File: config.mk
export PLATFORM = ihp-sg13g2
export DESIGN_NAME = vram_arbiter
export DESIGN_NICKNAME = d
export VERILOG_FILES = /design/src/rtl/vram_pkg.sv /design/src/rtl/vram_arbiter.sv
export SDC_FILE = /design/constraint.sdc
export NUM_CORES = 1
export LEC_CHECK = 0
export BUFFER_PORTS_ARGS = -buffer_cell sg13g2_buf_2
export CORE_UTILIZATION = 35
export DETAILED_ROUTE_END_ITERATION = 8
export PLACE_DENSITY = 0.79
export SETUP_SLACK_MARGIN = 0.05
export SLEW_MARGIN = 10
export SYNTH_ARGS = -nofsm -noshare
export SYNTH_HDL_FRONTEND = slang
export SYNTH_SLANG_ARGS = --single-unit
File: constraint.sdc
create_clock -name clk -period 1.3 [get_ports clk]
set_clock_uncertainty 0.2 [all_clocks]
set_input_delay 0.26 -clock clk [delete_from_list [all_inputs] [get_ports clk]]
set_output_delay 0.26 -clock clk [all_outputs]
set_load 0.01 [all_outputs]
File: src/rtl/vram_pkg.sv
`timescale 1ns/1ps
`default_nettype none
// ============================================================================
// Package  : vram_pkg
// Purpose  : Shared VRAM map, pixel slot encodings and arbiter FSM states
//            for the VRAM arbiter and its neighbours.
// Revision : 1.0 - initial release
// ============================================================================
package vram_pkg;

  localparam int VRAM_ADDR_W = 15;
  localparam int VRAM_DATA_W = 16;

  // Pixel slot phases from the timing generator
  typedef enum logic [1:0] {
    TEXT_FETCH     = 2'd0,
    GLYPH_FETCH    = 2'd1,
    SET_FOREGROUND = 2'd2,
    DRAW           = 2'd3
  } slot_e;

  // VRAM memory map (word addresses)
  localparam logic [VRAM_ADDR_W-1:0] ADDR_TEXT  = 15'd0;
  localparam logic [VRAM_ADDR_W-1:0] SIZE_TEXT  = 15'd8192;
  localparam logic [VRAM_ADDR_W-1:0] ADDR_GLYPH = 15'd8192;
  localparam logic [VRAM_ADDR_W-1:0] SIZE_GLYPH = 15'd24576;

  // Arbiter FSM states; ARB_ISSUE is reserved because the issue mux is
  // combinational out of ARB_IDLE.
  typedef enum logic [1:0] {
    ARB_IDLE  = 2'd0,
    ARB_ISSUE = 2'd1,
    ARB_WAIT  = 2'd2,
    ARB_ACK   = 2'd3
  } arb_state_e;

endpackage : vram_pkg
`default_nettype wire

File: src/rtl/vram_arbiter.sv
`timescale 1ns/1ps
`default_nettype none
// ============================================================================
// Module   : vram_arbiter
// Purpose  : Shares the single-port synchronous VRAM between the pixel
//            generator (fixed slots 0/1 while video is active) and the CPU
//            (slots 2/3, or any slot during blanking).
// Revision : 1.0 - initial release
// Config   : VRAM_GLYPH_LOCK_EN - adds glyph_lock input and cpu_err output;
//            locked CPU writes into the glyph area are suppressed.
// Ports    :
//   clk, reset_n          clock, synchronous active-low reset
//   video_active          pixel generator enabled (changes only in slot 0)
//   pixel_state[1:0]      current pixel slot phase
//   pg_addr / pg_data     pixel generator address / read data (pass-through)
//   cpu_req/we/addr/wdata CPU request, held until cpu_ack
//   cpu_rdata / cpu_ack   CPU read data and one-cycle completion pulse
//   mem_addr/we/wdata     VRAM command
//   mem_rdata             VRAM read data, one cycle after mem_addr
//   glyph_lock / cpu_err  (VRAM_GLYPH_LOCK_EN only) write protect / error
// ============================================================================
module vram_arbiter
  import vram_pkg::*;
#(
  parameter int                ADDR_W     = 15,
  parameter int                DATA_W     = 16,
  parameter logic [ADDR_W-1:0] ADDR_GLYPH = vram_pkg::ADDR_GLYPH
) (
  input  logic              clk,
  input  logic              reset_n,
  input  logic              video_active,
  input  logic [1:0]        pixel_state,
  input  logic [ADDR_W-1:0] pg_addr,
  output logic [DATA_W-1:0] pg_data,
  input  logic              cpu_req,
  input  logic              cpu_we,
  input  logic [ADDR_W-1:0] cpu_addr,
  input  logic [DATA_W-1:0] cpu_wdata,
  output logic [DATA_W-1:0] cpu_rdata,
  output logic              cpu_ack,
`ifdef VRAM_GLYPH_LOCK_EN
  input  logic              glyph_lock,
  output logic              cpu_err,
`endif
  output logic [ADDR_W-1:0] mem_addr,
  output logic              mem_we,
  output logic [DATA_W-1:0] mem_wdata,
  input  logic [DATA_W-1:0] mem_rdata
);

  arb_state_e        state_q, state_d;
  logic              cpu_ack_q, cpu_ack_d;
  logic [DATA_W-1:0] cpu_rdata_q, cpu_rdata_d;
  logic              is_write_q, is_write_d;
  logic              err_pend_q, err_pend_d;
  logic              cpu_err_q, cpu_err_d;

  logic cpu_slot;
  logic issue;
  logic wr_blocked;

  // Slot decode: the pixel generator owns slots 0/1 only while active.
  always_comb begin
    cpu_slot = !video_active
             || (pixel_state == SET_FOREGROUND)
             || (pixel_state == DRAW);
    issue    = (state_q == ARB_IDLE) && cpu_req && cpu_slot;
  end

`ifdef VRAM_GLYPH_LOCK_EN
  always_comb begin
    wr_blocked = glyph_lock && cpu_we && (cpu_addr >= ADDR_GLYPH);
  end
  assign cpu_err = cpu_err_q;
`else
  always_comb begin
    wr_blocked = 1'b0;
  end
`endif

  // VRAM command mux: the CPU drives the RAM only in its issue cycle.
  always_comb begin
    mem_addr  = pg_addr;
    mem_we    = 1'b0;
    mem_wdata = '0;
    if (issue) begin
      mem_addr  = cpu_addr;
      mem_we    = cpu_we && !wr_blocked;
      mem_wdata = cpu_wdata;
    end
  end

  // Next-state logic
  always_comb begin
    state_d     = state_q;
    cpu_ack_d   = 1'b0;
    cpu_rdata_d = cpu_rdata_q;
    is_write_d  = is_write_q;
    err_pend_d  = err_pend_q;
    cpu_err_d   = 1'b0;
    case (state_q)
      ARB_IDLE: begin
        if (issue) begin
          state_d    = ARB_WAIT;
          is_write_d = cpu_we;
          err_pend_d = wr_blocked;
        end
      end
      ARB_WAIT: begin
        // RAM data for the issued address is present in this cycle.
        state_d     = ARB_ACK;
        cpu_ack_d   = 1'b1;
        cpu_rdata_d = is_write_q ? '0 : mem_rdata;
        cpu_err_d   = err_pend_q;
      end
      ARB_ACK: begin
        // No issue from here, so a held cpu_req waits for IDLE.
        state_d = ARB_IDLE;
      end
      default: begin
        state_d = ARB_IDLE;
      end
    endcase
  end

  always_ff @(posedge clk) begin
    if (!reset_n) begin
      state_q     <= ARB_IDLE;
      cpu_ack_q   <= 1'b0;
      cpu_rdata_q <= '0;
      is_write_q  <= 1'b0;
      err_pend_q  <= 1'b0;
      cpu_err_q   <= 1'b0;
    end else begin
      state_q     <= state_d;
      cpu_ack_q   <= cpu_ack_d;
      cpu_rdata_q <= cpu_rdata_d;
      is_write_q  <= is_write_d;
      err_pend_q  <= err_pend_d;
      cpu_err_q   <= cpu_err_d;
    end
  end

  assign cpu_ack   = cpu_ack_q;
  assign cpu_rdata = cpu_rdata_q;
  assign pg_data   = mem_rdata;

endmodule : vram_arbiter
`default_nettype wire
# After elaboration in Yosys (flattened, before gate mapping)
# Index checks and enable logic that the tools add are counted.
# op_classes
n_eq_ne,4
n_mux,7
n_reduce_logical,7
# ops
operator,n
16-bit 2-to-1 mux,2
15-bit 2-to-1 mux,1
"2-bit == test, second input constant",3
2-bit case mux with 2 select lines,1
1-bit logical AND,2
2-bit zero test,1
1-bit logical OR,2
1-bit 2-to-1 mux,2
2-bit 2-to-1 mux,1
"2-bit inequality test, second input constant",1
2-bit AND reduction,1
1-bit zero test,1
# totals
regBits,20
input_bits,69
output_inout_bits,65
elab_cells,22

# Logic depth before layout (Yosys ltp)
# Gate-level depths: netlist of run 1.
# depth
word_depth,6
mapped_depth,5
ltp_nobuf,3

# Worst setup path after synthesis of run 1
# Ideal clock, no wire load.
# synth_path
path_kind,input to output
from,input video_active
to,output mem_addr[10]
arrival_time_ns,0.950
t_required_ns,0.840
setup_slack_ns,-0.110
path_stages,4
n_path_buf,1
path_cell_list,nor2b_1 nor4_2 buf_2 mux2_1
# synth_between
elab_chain_len,5
# synth_rtl
item,line_no,text
from (decl),vram_arbiter.sv:31,"input logic video_active,"
1-bit zero test,vram_arbiter.sv:64,cpu_slot = !video_active
1-bit logical OR,vram_arbiter.sv:65,|| (pixel_state == SET_FOREGROUND)
1-bit logical OR,vram_arbiter.sv:66,|| (pixel_state == DRAW);
1-bit logical AND,vram_arbiter.sv:67,issue = (state_q == ARB_IDLE) && cpu_req && cpu_slot;
15-bit 2-to-1 mux,vram_arbiter.sv:86,if (issue) begin
to (decl),vram_arbiter.sv:45,"output logic [ADDR_W-1:0] mem_addr,"
# No other way between the ends.

# Worst setup path after layout of run 1
# layout_path
from,register state_q[1]
to,output mem_addr[9]
# layout_between
elab_chain_len,4
# layout_rtl
item,line_no,text
from (decl),vram_arbiter.sv:51,"arb_state_e state_q, state_d;"
from (signal assigned),vram_arbiter.sv:135,state_q <= state_d;
2-bit zero test,vram_arbiter.sv:67,
1-bit logical AND (2 in series),vram_arbiter.sv:67,
15-bit 2-to-1 mux,vram_arbiter.sv:86,
# No other way between the ends.

==> flow_metrics.env, run 1 <==
export IMPL_yosysWarningCount=1
export IMPL_yosys_cell_count_top_type="buf_1"
export IMPL_worst_ep_required_time_ns=0.84
export IMPL_layout_setup_ws_ns=-0.1879
export IMPL_ys_flop_type="dfrbpq_1"
export IMPL_hold_class="in2reg"
export IMPL_drv_fanout=0
export IMPL_cts_root_buffer="buf_4"
export IMPL_antenna_found_initial=0
export IMPL_synth_cell_area_sq_um=2181
export IMPL_setup_viol=32
export IMPL_grt_overflow=0
export IMPL_holdWs_ns=0.1037
export IMPL_synth_cell_types=14
export IMPL_ff_latch_area_sq_um=981.6
export IMPL_status="finished, violations left"
export IMPL_start_kind="register"
export IMPL_place_port_buffers=132
export IMPL_yosys_top_cells_area="dfrbpq_1 45%, mux2_1 13%, a21o_1 9.3%"
export IMPL_fin_crit_ns=1.488
export IMPL_drv_slew=0
export IMPL_synth_seq_area_share_pct=44.93
export IMPL_metal3_length_mm=2.403
export IMPL_path_class="reg2out"
export IMPL_ir_drop_uv=3999
export IMPL_cts_max_level=2
export IMPL_cts_made_buffers=5
export IMPL_place_detailed_hpwl_mm=6.504
export IMPL_rrSetupSlack_ns=0.12
export IMPL_path_clk_slew_ns=0.04
export IMPL_grt_pass1_vias=1421
export IMPL_n_tap_cell=0
export IMPL_worstHoldPathCells=4
export IMPL_cap_violations=0
export IMPL_ff2ff_path_depth=6
export IMPL_synthTopCellsByCount="23 x buf_1, 21 x and2_1, 20 x dfrbpq_1, 20 x inv_1"
export IMPL_final_core_util_pct=62.58
export IMPL_remaining_drc_errors=0
export IMPL_power_density_nw_per_um2=417.0
export IMPL_cts_sinks=20
export IMPL_multi_input_area_sq_um=903.6
export IMPL_ios=134
export IMPL_worstHoldStart="mem_rdata[6]"
export IMPL_fp_coreArea_sq_um=5915
export IMPL_arrival_ns=1.03
export IMPL_hold_viol_final=0
export IMPL_fillers=324
export IMPL_r2r_end="is_write_q$_SDFFE_PN0P_"
export IMPL_area_growth_pct=69.72
export IMPL_layout_cells_non_filler=295
export IMPL_ys_ff_latch=20
export IMPL_ant_nets=0
export IMPL_worstMarginPinSlew_ns=0.1492
export IMPL_cp_max_fo=8
export IMPL_postLayoutCellArea_sq_um=3701
export IMPL_nNetsFinal=366
export IMPL_vias=1355
export IMPL_gp_congestion=0.5030
export IMPL_preCtsSetupSlack_ns=-0.1669
export IMPL_rsz0062_at_grt="yes"
export IMPL_synth_avg_cell_area_sq_um=15.47
export IMPL_dr_pass1_iters=4
export IMPL_dp_cells=288
export IMPL_hold_buffers=0
export IMPL_post_route_period_util_pct=114.5
export IMPL_antennaDiodeCount=0
export IMPL_dpl_cell_area_sq_um=3560
export IMPL_die_area_sq_um=12980
export IMPL_grt_max_degree=9
export IMPL_cp_end_kind="output port"
export IMPL_clock_latency_ns=0.19
export IMPL_violations="negative setup slack"
export IMPL_leakage_nw=166.4
export IMPL_die_w_um=113.9
export IMPL_wl_metal4_um=44
export IMPL_drive_above_1_share_pct=51.19
export IMPL_cts_buffer_depth=2
export IMPL_via_per_inst=4.593
export IMPL_track_usage_pct=7.538
export IMPL_wire_per_inst_um=24.83
export IMPL_totalWireLength_mm=7.326
export IMPL_wl_metal2_mm=4.878
export IMPL_power_mw=1.544
export IMPL_synth_top_area_cell="dfrbpq_1"
export IMPL_max_freq_ghz=0.6721
export IMPL_final_setup_tns_ns=-4.497
export IMPL_relSlewSlack_pct=94.05
export IMPL_start_util_pct=36.87
export IMPL_synth_top_area_share_pct=44.93
export IMPL_cts_tree="built"
export IMPL_grt_pass1_wl_mm=10.31
export IMPL_die_height_um=113.9
export IMPL_drt_iter0_drc=35
export IMPL_timing_rr_start="state_q[1]$_SDFFE_PN0P_"
export IMPL_num_rows=20
export IMPL_syn_inst=141
export IMPL_holdPathEnd="cpu_rdata[6]$_SDFFE_PN0P_"
==> cell type report <==
cell class	count	share of cell area, %
timing repair buffer	155	40.24
sequential	20	26.52
multi-input combinational	75	24.41
tie	20	3.922
inverter	20	2.941
clock buffer	5	1.961
==> cells in the final DEF (no fill, tap or decap) <==
master      n
inv_1      20
tiehi      20
nor3_1     16
buf_16      1
nand3b_1    1
nor2b_1     1
dfrbpq_2    1
buf_1      12
nand2b_1    1
buf_2     136
buf_4       7
nor2b_2     1
buf_8       4
and2_1     21
mux2_1     16
dfrbpq_1   19
o21ai_1     1
nor4_2      1
a21o_1     16
==> how the worst max path moves through the flow <==
| stage | start | to | slack, ns | cells past startpoint |
|---|---|---|---|---|
| floorplan | video_active | mem_addr[10] | -0.1 | 4 |
| detailed placement | video_active | mem_addr[4] | -0.17 | 7 |
| CTS | state_q[1]$_SDFFE_PN0P_ | mem_addr[4] | -0.19 | 5 |
| global route | state_q[1]$_SDFFE_PN0P_ | mem_addr[7] | -0.24 | 5 |
| global placement | video_active | mem_addr[9] | -0.16 | 7 |
| finish | state_q[1]$_SDFFE_PN0P_ | mem_addr[9] | -0.19 | 5 |
==> critical path, cell delays in order, from the launching register on <==
cell      delay [ns]
dfrbpq_2        0.19
nor4_2          0.15
buf_4           0.16
buf_16          0.09
mux2_1          0.16
buf_2           0.09
==> state kept, by name, indices dropped and copies added, names as in the netlist <==
signal,cells
cpu_rdata,16
state_q,2
cpu_ack,1
is_write_q,1
==> power by group <==
group,internal [mW],total (mW),switching (mW)
Clock,0.141,0.275,0.134
Combinational,0.219,0.378,0.159
Sequential,0.879,0.891,0.0119
Total,1.24,1.54,0.304
==> cells by family after synthesis <==
group | Yosys count | share of synthesized area [%]
muxes | 16 | 13.31
and+or+nand+nor | 42 | 18.22
AOI/OAI and AO/OA | 17 | 9.734
buffers and inverters | 45 | 13.48
other | 1 | 0.3328
DFF | 20 | 44.93
==> layer usage <==
metal	part of all wire, %	vias up	GRT usage (%)
Metal5	0	-	0
Metal4	0.60	0	0
Metal3	33	13	9.383
Metal2	67	601	22.39
Metal1	-	741	-
==> what timing repair did <==
action,4_1_cts,5_1_grt
pin swaps,3,5
gates cloned,0,0
setup buffers,0,2
setup endpoints to repair,32,33
gates resized for setup,1,8
Power figures use the tool's default switching activity.
==> run 2: changes to the inputs <==
--- a/config.mk
+++ b/config.mk
@@ -5,10 +5,12 @@
 export SDC_FILE = /design/constraint.sdc
 export NUM_CORES = 1
 export LEC_CHECK = 0
+export ABC_AREA = 1
 export BUFFER_PORTS_ARGS = -buffer_cell sg13g2_buf_2
-export CORE_UTILIZATION = 35
+export CORE_UTILIZATION = 36
+export CTS_BUF_LIST = sg13g2_buf_2
 export DETAILED_ROUTE_END_ITERATION = 8
-export PLACE_DENSITY = 0.79
+export PLACE_DENSITY = 0.8
 export SETUP_SLACK_MARGIN = 0.05
 export SLEW_MARGIN = 10
 export SYNTH_ARGS = -nofsm -noshare
==> run 2 against run 1 <==
The run still ends with negative setup slack unresolved. Core utilization decreased by 0.49 points. Final cell count increased by 12%. Register-to-register slack improved by 0.09 ns. Synthesized cell count increased by 23%. Clock power decreased by 28%. Flip-flop and latch count unchanged. Sequential power decreased by 0.4%. Combinational power decreased by 1%. Cell area decreased by 0.78%. Critical endpoint is now mem_addr[6].
==> flow_metrics.env, run 2 <==
export IMPL_track_usage_pct=7.377
export IMPL_hold_buffers=0
export IMPL_ir_drop_uv=2942
export IMPL_fillers=339
export IMPL_status="finished, violations left"
export IMPL_synth_cell_types=15
export IMPL_wl_metal4_um=42
export IMPL_dr_pass1_iters=4
export IMPL_layout_commonest_cell="buf_2"
export IMPL_totalWireLength_mm=7.309
export IMPL_multi_input_area_sq_um=905.4
export IMPL_start_kind="register"
export IMPL_leakage_nw=162.9
export IMPL_gp_congestion=0.5493
export IMPL_worstHoldPathCells=3
export IMPL_worstPathCellList="nor2_2 > nand3_1 > buf_4 > buf_4 > o21ai_1 > buf_2"
export IMPL_ant_nets=0
export IMPL_wire_per_inst_um=22.15
export IMPL_slowest_stage="dfrbpq_2"
export IMPL_cts_made_buffers=5
export IMPL_violations="negative setup slack"
export IMPL_worst_ep_required_time_ns=0.84
export IMPL_cp_num_buf_inv=3
export IMPL_synthTopCellsByCount="33 x nand2_1, 31 x o21ai_1, 23 x inv_1"
export IMPL_postLayoutCellArea_sq_um=3672
export IMPL_drt_iter0_drc=65
export IMPL_fin_crit_ns=1.423
export IMPL_cts_sinks=20
export IMPL_hold_class="in2reg"
export IMPL_post_route_period_util_pct=109.4
export IMPL_rsz0062_at_grt="yes"
export IMPL_cp_depth=6
export IMPL_cp_max_fo=7
export IMPL_final_cell_mix="139 x buf_2, 33 x nand2_1, 31 x o21ai_1, 23 x inv_1, 20 x tiehi"
export IMPL_yosys_cell_count_top_type="nand2_1"
export IMPL_grt_overflow=0
export IMPL_cap_violations=0
export IMPL_cts_root_buffer="buf_2"
export IMPL_cts_max_level=2
export IMPL_area_growth_pct=65.36
export IMPL_dp_cells=318
export IMPL_n_tap_cell=0
export IMPL_layout_cells_non_filler=330
export IMPL_clock_latency_ns=0.19
export IMPL_wl_metal2_mm=3.687
export IMPL_synth_cell_area_sq_um=2221
export IMPL_cts_tree="built"
export IMPL_metal3_length_mm=3.578
export IMPL_power_density_nw_per_um2=396.5
export IMPL_grt_pass1_wl_mm=10.30
export IMPL_cts_buffer_depth=2
export IMPL_grt_max_degree=9
export IMPL_yosysWarningCount=1
export IMPL_synth_seq_area_share_pct=44.12
export IMPL_antenna_found_initial=0
export IMPL_yosys_top_cells_area="dfrbpq_1 44%, o21ai_1 13%, nand2_1 11%"
export IMPL_ff2ff_path_depth=6
export IMPL_slowest_delay_ns=0.20
export IMPL_layout_setup_ws_ns=-0.1226
export IMPL_preCtsSetupSlack_ns=-0.08441
export IMPL_place_detailed_hpwl_mm=6.339
export IMPL_antennaDiodeCount=0
export IMPL_max_freq_ghz=0.7030
export IMPL_die_w_um=113.5
export IMPL_cp_top_family="buffers and inverters"
export IMPL_num_rows=20
export IMPL_largest_reg_flops=16
export IMPL_syn_inst=174
export IMPL_cpMostUsedCell="buf_4"
export IMPL_worstMarginPinSlew_ns=0.1816
export IMPL_ys_flop_type="dfrbpq_1"
export IMPL_die_height_um=113.5
export IMPL_cp_end_kind="output port"
export IMPL_remaining_drc_errors=0
export IMPL_ios=134
export IMPL_synth_top_area_share_pct=44.12
export IMPL_via_per_inst=4.391
export IMPL_drive_above_1_share_pct=46.97
export IMPL_place_port_buffers=132
export IMPL_arrival_ns=0.96
export IMPL_die_area_sq_um=12890
export IMPL_vias=1449
export IMPL_hold_viol_final=0
export IMPL_ff_latch_area_sq_um=983.4
export IMPL_nNetsFinal=401
export IMPL_grt_pass1_vias=1480
export IMPL_fp_coreArea_sq_um=5915
export IMPL_ys_ff_latch=20
export IMPL_dpl_cell_area_sq_um=3518
export IMPL_setup_viol=31
export IMPL_synth_avg_cell_area_sq_um=12.76
export IMPL_drv_fanout=0
export IMPL_path_class="reg2out"
export IMPL_synth_top_area_cell="dfrbpq_1"
export IMPL_drv_slew=0
export IMPL_start_util_pct=37.55
export IMPL_path_clk_slew_ns=0.06
export IMPL_relSlewSlack_pct=92.76
## run 2: path summary, 6_finish.rpt
kind | from | to | slack, ns
worst max-delay path | state_q[0]$_SDFFE_PN0P_ | mem_addr[6] | -0.12
worst min-delay path | mem_rdata[9] | cpu_rdata[9]$_SDFFE_PN0P_ | 0.05
worst min register to register | cpu_rdata[9]$_SDFFE_PN0P_ | cpu_rdata[9]$_SDFFE_PN0P_ | 0.10
worst max register to register | state_q[1]$_SDFFE_PN0P_ | cpu_rdata[3]$_SDFFE_PN0P_ | 0.21
## run 2: logic make-up (layout without fill, tap and decap cells)
logic type	Yosys count	after routing	share of synthesized area [%]
other cells	1	20	0.3268
simple gates	71	71	26.63
compound gates	33	33	13.48
flops	20	20	44.12
buf+inv	49	186	15.44
## run 2: area by class of cell
| type | instances | share of cell area [%] |
|---|---|---|
| Clock buffer | 5 | 1.235 |
| Inverter | 23 | 3.409 |
| Multi-Input combinational cell | 104 | 24.65 |
| Sequential cell | 20 | 26.78 |
| Tie cell | 20 | 3.953 |
| Timing Repair Buffer | 158 | 39.97 |
## run 2: power by group
part | internal, mW | switching, mW | total [mW]
clock | 0.0764 | 0.120 | 0.197
sequential | 0.875 | 0.0113 | 0.887
combinational | 0.192 | 0.181 | 0.373
## run 2: worst min-delay path, stage by stage
cell     delay [ns]
buf_2          0.06
nand2_1        0.04
o21ai_1        0.05
## run 2: repair_timing
| action | in CTS | in global routing |
|---|---|---|
| pin swaps | 2 | 3 |
| setup buffers | 5 | 4 |
| gates cloned | 0 | 0 |
| setup endpoints to repair | 31 | 32 |
| gates resized for setup | 5 | 7 |
## run 2: metrics by stage
stage / power (mW) / TNS, ns / util [%] / hold WS (ns)
final: 1.456 / -2.813 / 62.09 / 0.05427
after floorplan: 1.056 / 0 / - / 0.07361
after CTS: 1.452 / -3.209 / 61.26 / 0.04728
after global placement: 1.241 / -0.7473 / 59.48 / 0.08165
after detailed placement: 1.249 / -1.511 / 59.48 / 0.08778
after global routing: 1.520 / -5.491 / 62.09 / 0.04178
## run 2: layer usage
layer   up-vias  share of wire, %  global-route usage, %
Metal4        0              0.57                      0
Metal5        -                 0                      0
Metal2      598                50                  17.29
Metal1      839                 -                      -
Metal3       12                49                  12.70
==> run 3: changes to the inputs <==
--- a/config.mk
+++ b/config.mk
@@ -11,7 +11,7 @@
 export CTS_BUF_LIST = sg13g2_buf_2
 export DETAILED_ROUTE_END_ITERATION = 8
 export PLACE_DENSITY = 0.8
-export SETUP_SLACK_MARGIN = 0.05
+export SETUP_SLACK_MARGIN = 0.4
 export SLEW_MARGIN = 10
 export SYNTH_ARGS = -nofsm -noshare
 export SYNTH_HDL_FRONTEND = slang
==> run 3 against run 2 <==
Flip-flop and latch count stayed put. Combinational power increased by 26%. Count of clock-buffer cells in the layout unchanged. Via count is 13% higher. Non-clock buffer count is 29 higher. Worst hold slack lost 0.0065 ns. The run still ends with negative setup slack unresolved. Core utilization is 9.2 points higher. Die area stayed put. Maximum frequency down 5.4%. Routed wire length grew 8.6%. Sequential power increased by 0.5%. Critical path depth unchanged.
==> flow_metrics.env, run 3 (synthesized netlist as in run 2, its figures left out) <==
export IMPL_status="finished, violations left"
export IMPL_violations="negative setup slack"
export IMPL_largest_reg_flops=16
export IMPL_dr_pass1_iters=6
export IMPL_antennaDiodeCount=0
export IMPL_hold_viol_final=0
export IMPL_fin_crit_ns=1.504
export IMPL_ir_drop_uv=7343
export IMPL_die_area_sq_um=12890
export IMPL_area_growth_pct=89.79
export IMPL_place_detailed_hpwl_mm=6.319
export IMPL_worstMarginPinSlew_ns=0.1659
export IMPL_clock_latency_ns=0.19
export IMPL_cts_sinks=20
export IMPL_die_w_um=113.5
export IMPL_leakage_nw=140.6
export IMPL_holdPathEnd="cpu_rdata[3]$_SDFFE_PN0P_"
export IMPL_rsz0062_at_grt="yes"
export IMPL_grt_pass1_wl_mm=11.04
export IMPL_final_cell_mix="134 x buf_2, 36 x buf_1, 31 x o21ai_1, 30 x nand2_1, 21 x buf_8"
export IMPL_cts_buffer_depth=2
export IMPL_holdWs_ns=0.04777
export IMPL_remaining_drc_errors=0
export IMPL_via_per_inst=4.543
export IMPL_drv_fanout=0
export IMPL_arrival_ns=1.04
export IMPL_drt_iter0_drc=80
export IMPL_cap_violations=0
export IMPL_num_rows=20
export IMPL_dpl_cell_area_sq_um=3563
export IMPL_timing_rr_start="state_q[1]$_SDFFE_PN0P_"
export IMPL_postLayoutCellArea_sq_um=4215
export IMPL_worstPathCellList="nor2_2 > nand3_1 > buf_2 > buf_8 > o21ai_1 > buf_2"
export IMPL_start_util_pct=37.55
export IMPL_cpMostUsedCell="buf_2"
export IMPL_worstHoldPathCells=3
export IMPL_vias=1631
export IMPL_relSlewSlack_pct=93.38
export IMPL_cp_max_fo=7
export IMPL_n_tap_cell=0
export IMPL_totalWireLength_mm=7.936
export IMPL_post_route_period_util_pct=115.7
export IMPL_slowest_delay_ns=0.20
export IMPL_r2r_end="is_write_q$_SDFFE_PN0P_"
export IMPL_wire_per_inst_um=22.11
export IMPL_slowest_stage="dfrbpq_2"
export IMPL_track_usage_pct=7.873
export IMPL_ff2ff_path_depth=10
export IMPL_drive_above_1_share_pct=50.97
export IMPL_grt_pass1_vias=1610
export IMPL_gp_congestion=0.5485
export IMPL_cts_max_level=2
export IMPL_grt_max_degree=9
export IMPL_ios=134
export IMPL_place_port_buffers=132
export IMPL_max_freq_ghz=0.6648
export IMPL_cp_end_kind="output port"
export IMPL_cts_made_buffers=5
export IMPL_layout_setup_ws_ns=-0.2041
export IMPL_path_clk_slew_ns=0.06
export IMPL_antenna_found_initial=0
export IMPL_cts_root_buffer="buf_2"
export IMPL_rrSetupSlack_ns=0.04
export IMPL_power_density_nw_per_um2=370.4
export IMPL_hold_buffers=0
export IMPL_setup_viol=31
export IMPL_drv_slew=0
export IMPL_hold_class="in2reg"
export IMPL_die_height_um=113.5
export IMPL_fp_coreArea_sq_um=5915
export IMPL_worst_ep_required_time_ns=0.84
export IMPL_cts_tree="built"
export IMPL_path_class="reg2out"
export IMPL_start_kind="register"
export IMPL_worstHoldStart="mem_rdata[3]"
export IMPL_ant_nets=0
export IMPL_layout_commonest_cell="buf_2"
export IMPL_nNetsFinal=430
export IMPL_grt_overflow=0
-- run 3: changes by cell type in the layout (fill, tap and decap cells not counted), moves of 4 or more --
| cell | previous run | this run |
|---|---|---|
| dfrbpq_2 | 2 | 7 |
| dfrbpq_1 | 18 | 13 |
| inv_1 | 23 | 19 |
| buf_8 | 3 | 21 |
| buf_2 | 139 | 134 |
| nor2b_2 | 4 | 9 |
| nor2b_1 | 12 | 7 |
| buf_1 | 17 | 36 |
-- run 3: how the worst max path moves through the flow --
| stage | startpoint | end | slack (ns) |
|---|---|---|---|
| 2_1_floorplan | pixel_state[1] | mem_addr[0] | 0.11 |
| 3_3_place_gp | pixel_state[1] | mem_wdata[8] | -0.1 |
| 3_5_place_dp | pixel_state[1] | mem_wdata[6] | -0.13 |
| 4_1_cts | state_q[1]$_SDFFE_PN0P_ | mem_addr[9] | -0.18 |
| 5_1_grt | state_q[1]$_SDFFE_PN0P_ | mem_addr[9] | -0.29 |
| 6_report | state_q[1]$_SDFFE_PN0P_ | mem_addr[9] | -0.20 |
-- run 3: area by class of cell --
type / count / area (sq um)
Sequential cell: 20 / 992.5
Timing Repair Buffer: 187 / 1941
Tie cell: 20 / 145.2
Multi-Input combinational cell: 104 / 939.9
Clock buffer: 5 / 45.36
Fill cell: 307 / 1700
Inverter: 23 / 150.6
-- run 3: timing repair --
action                     CTS  global route
pin swaps                    5             2
setup endpoints to repair   67            68
setup buffers               25             6
resized for setup           35            24
cloned                       0             0
-- run 3: metal layers --
metal   track usage [%]  wire [um]  vias to the layer above
Metal1                -          -                      903
Metal4                0        139                        0
Metal5                0          0                        -
Metal3            12.30       3523                       31
Metal2            20.11       4273                      697
-- run 3: critical path, delay by kind of cell, from the launching register on --
family / cells / cell delay [ns]
flops: 1 / 0.20
simple gates: 2 / 0.19
compound gates: 1 / 0.11
buf+inv: 3 / 0.35
-- run 3: metrics by stage --
stage | setup slack (ns) | setup TNS (ns) | util [%] | std cells | power [mW]
floorplan | 0.1087 | 0 | - | 193 | 1.072
global placement | -0.09729 | -2.110 | 60.25 | 323 | 1.245
detailed placement | -0.1304 | -2.494 | 60.25 | 323 | 1.254
CTS | -0.1823 | -4.094 | 68.16 | 353 | 1.523
global route | -0.2868 | -7.314 | 71.26 | 359 | 1.630
finish | -0.2041 | -4.492 | 71.26 | 359 | 1.561
-- run 3: report_power, final --
part           internal [mW]  switching (mW)
Combinational          0.263           0.206
Clock                 0.0764           0.125
Sequential             0.878          0.0132
Total                   1.22           0.344
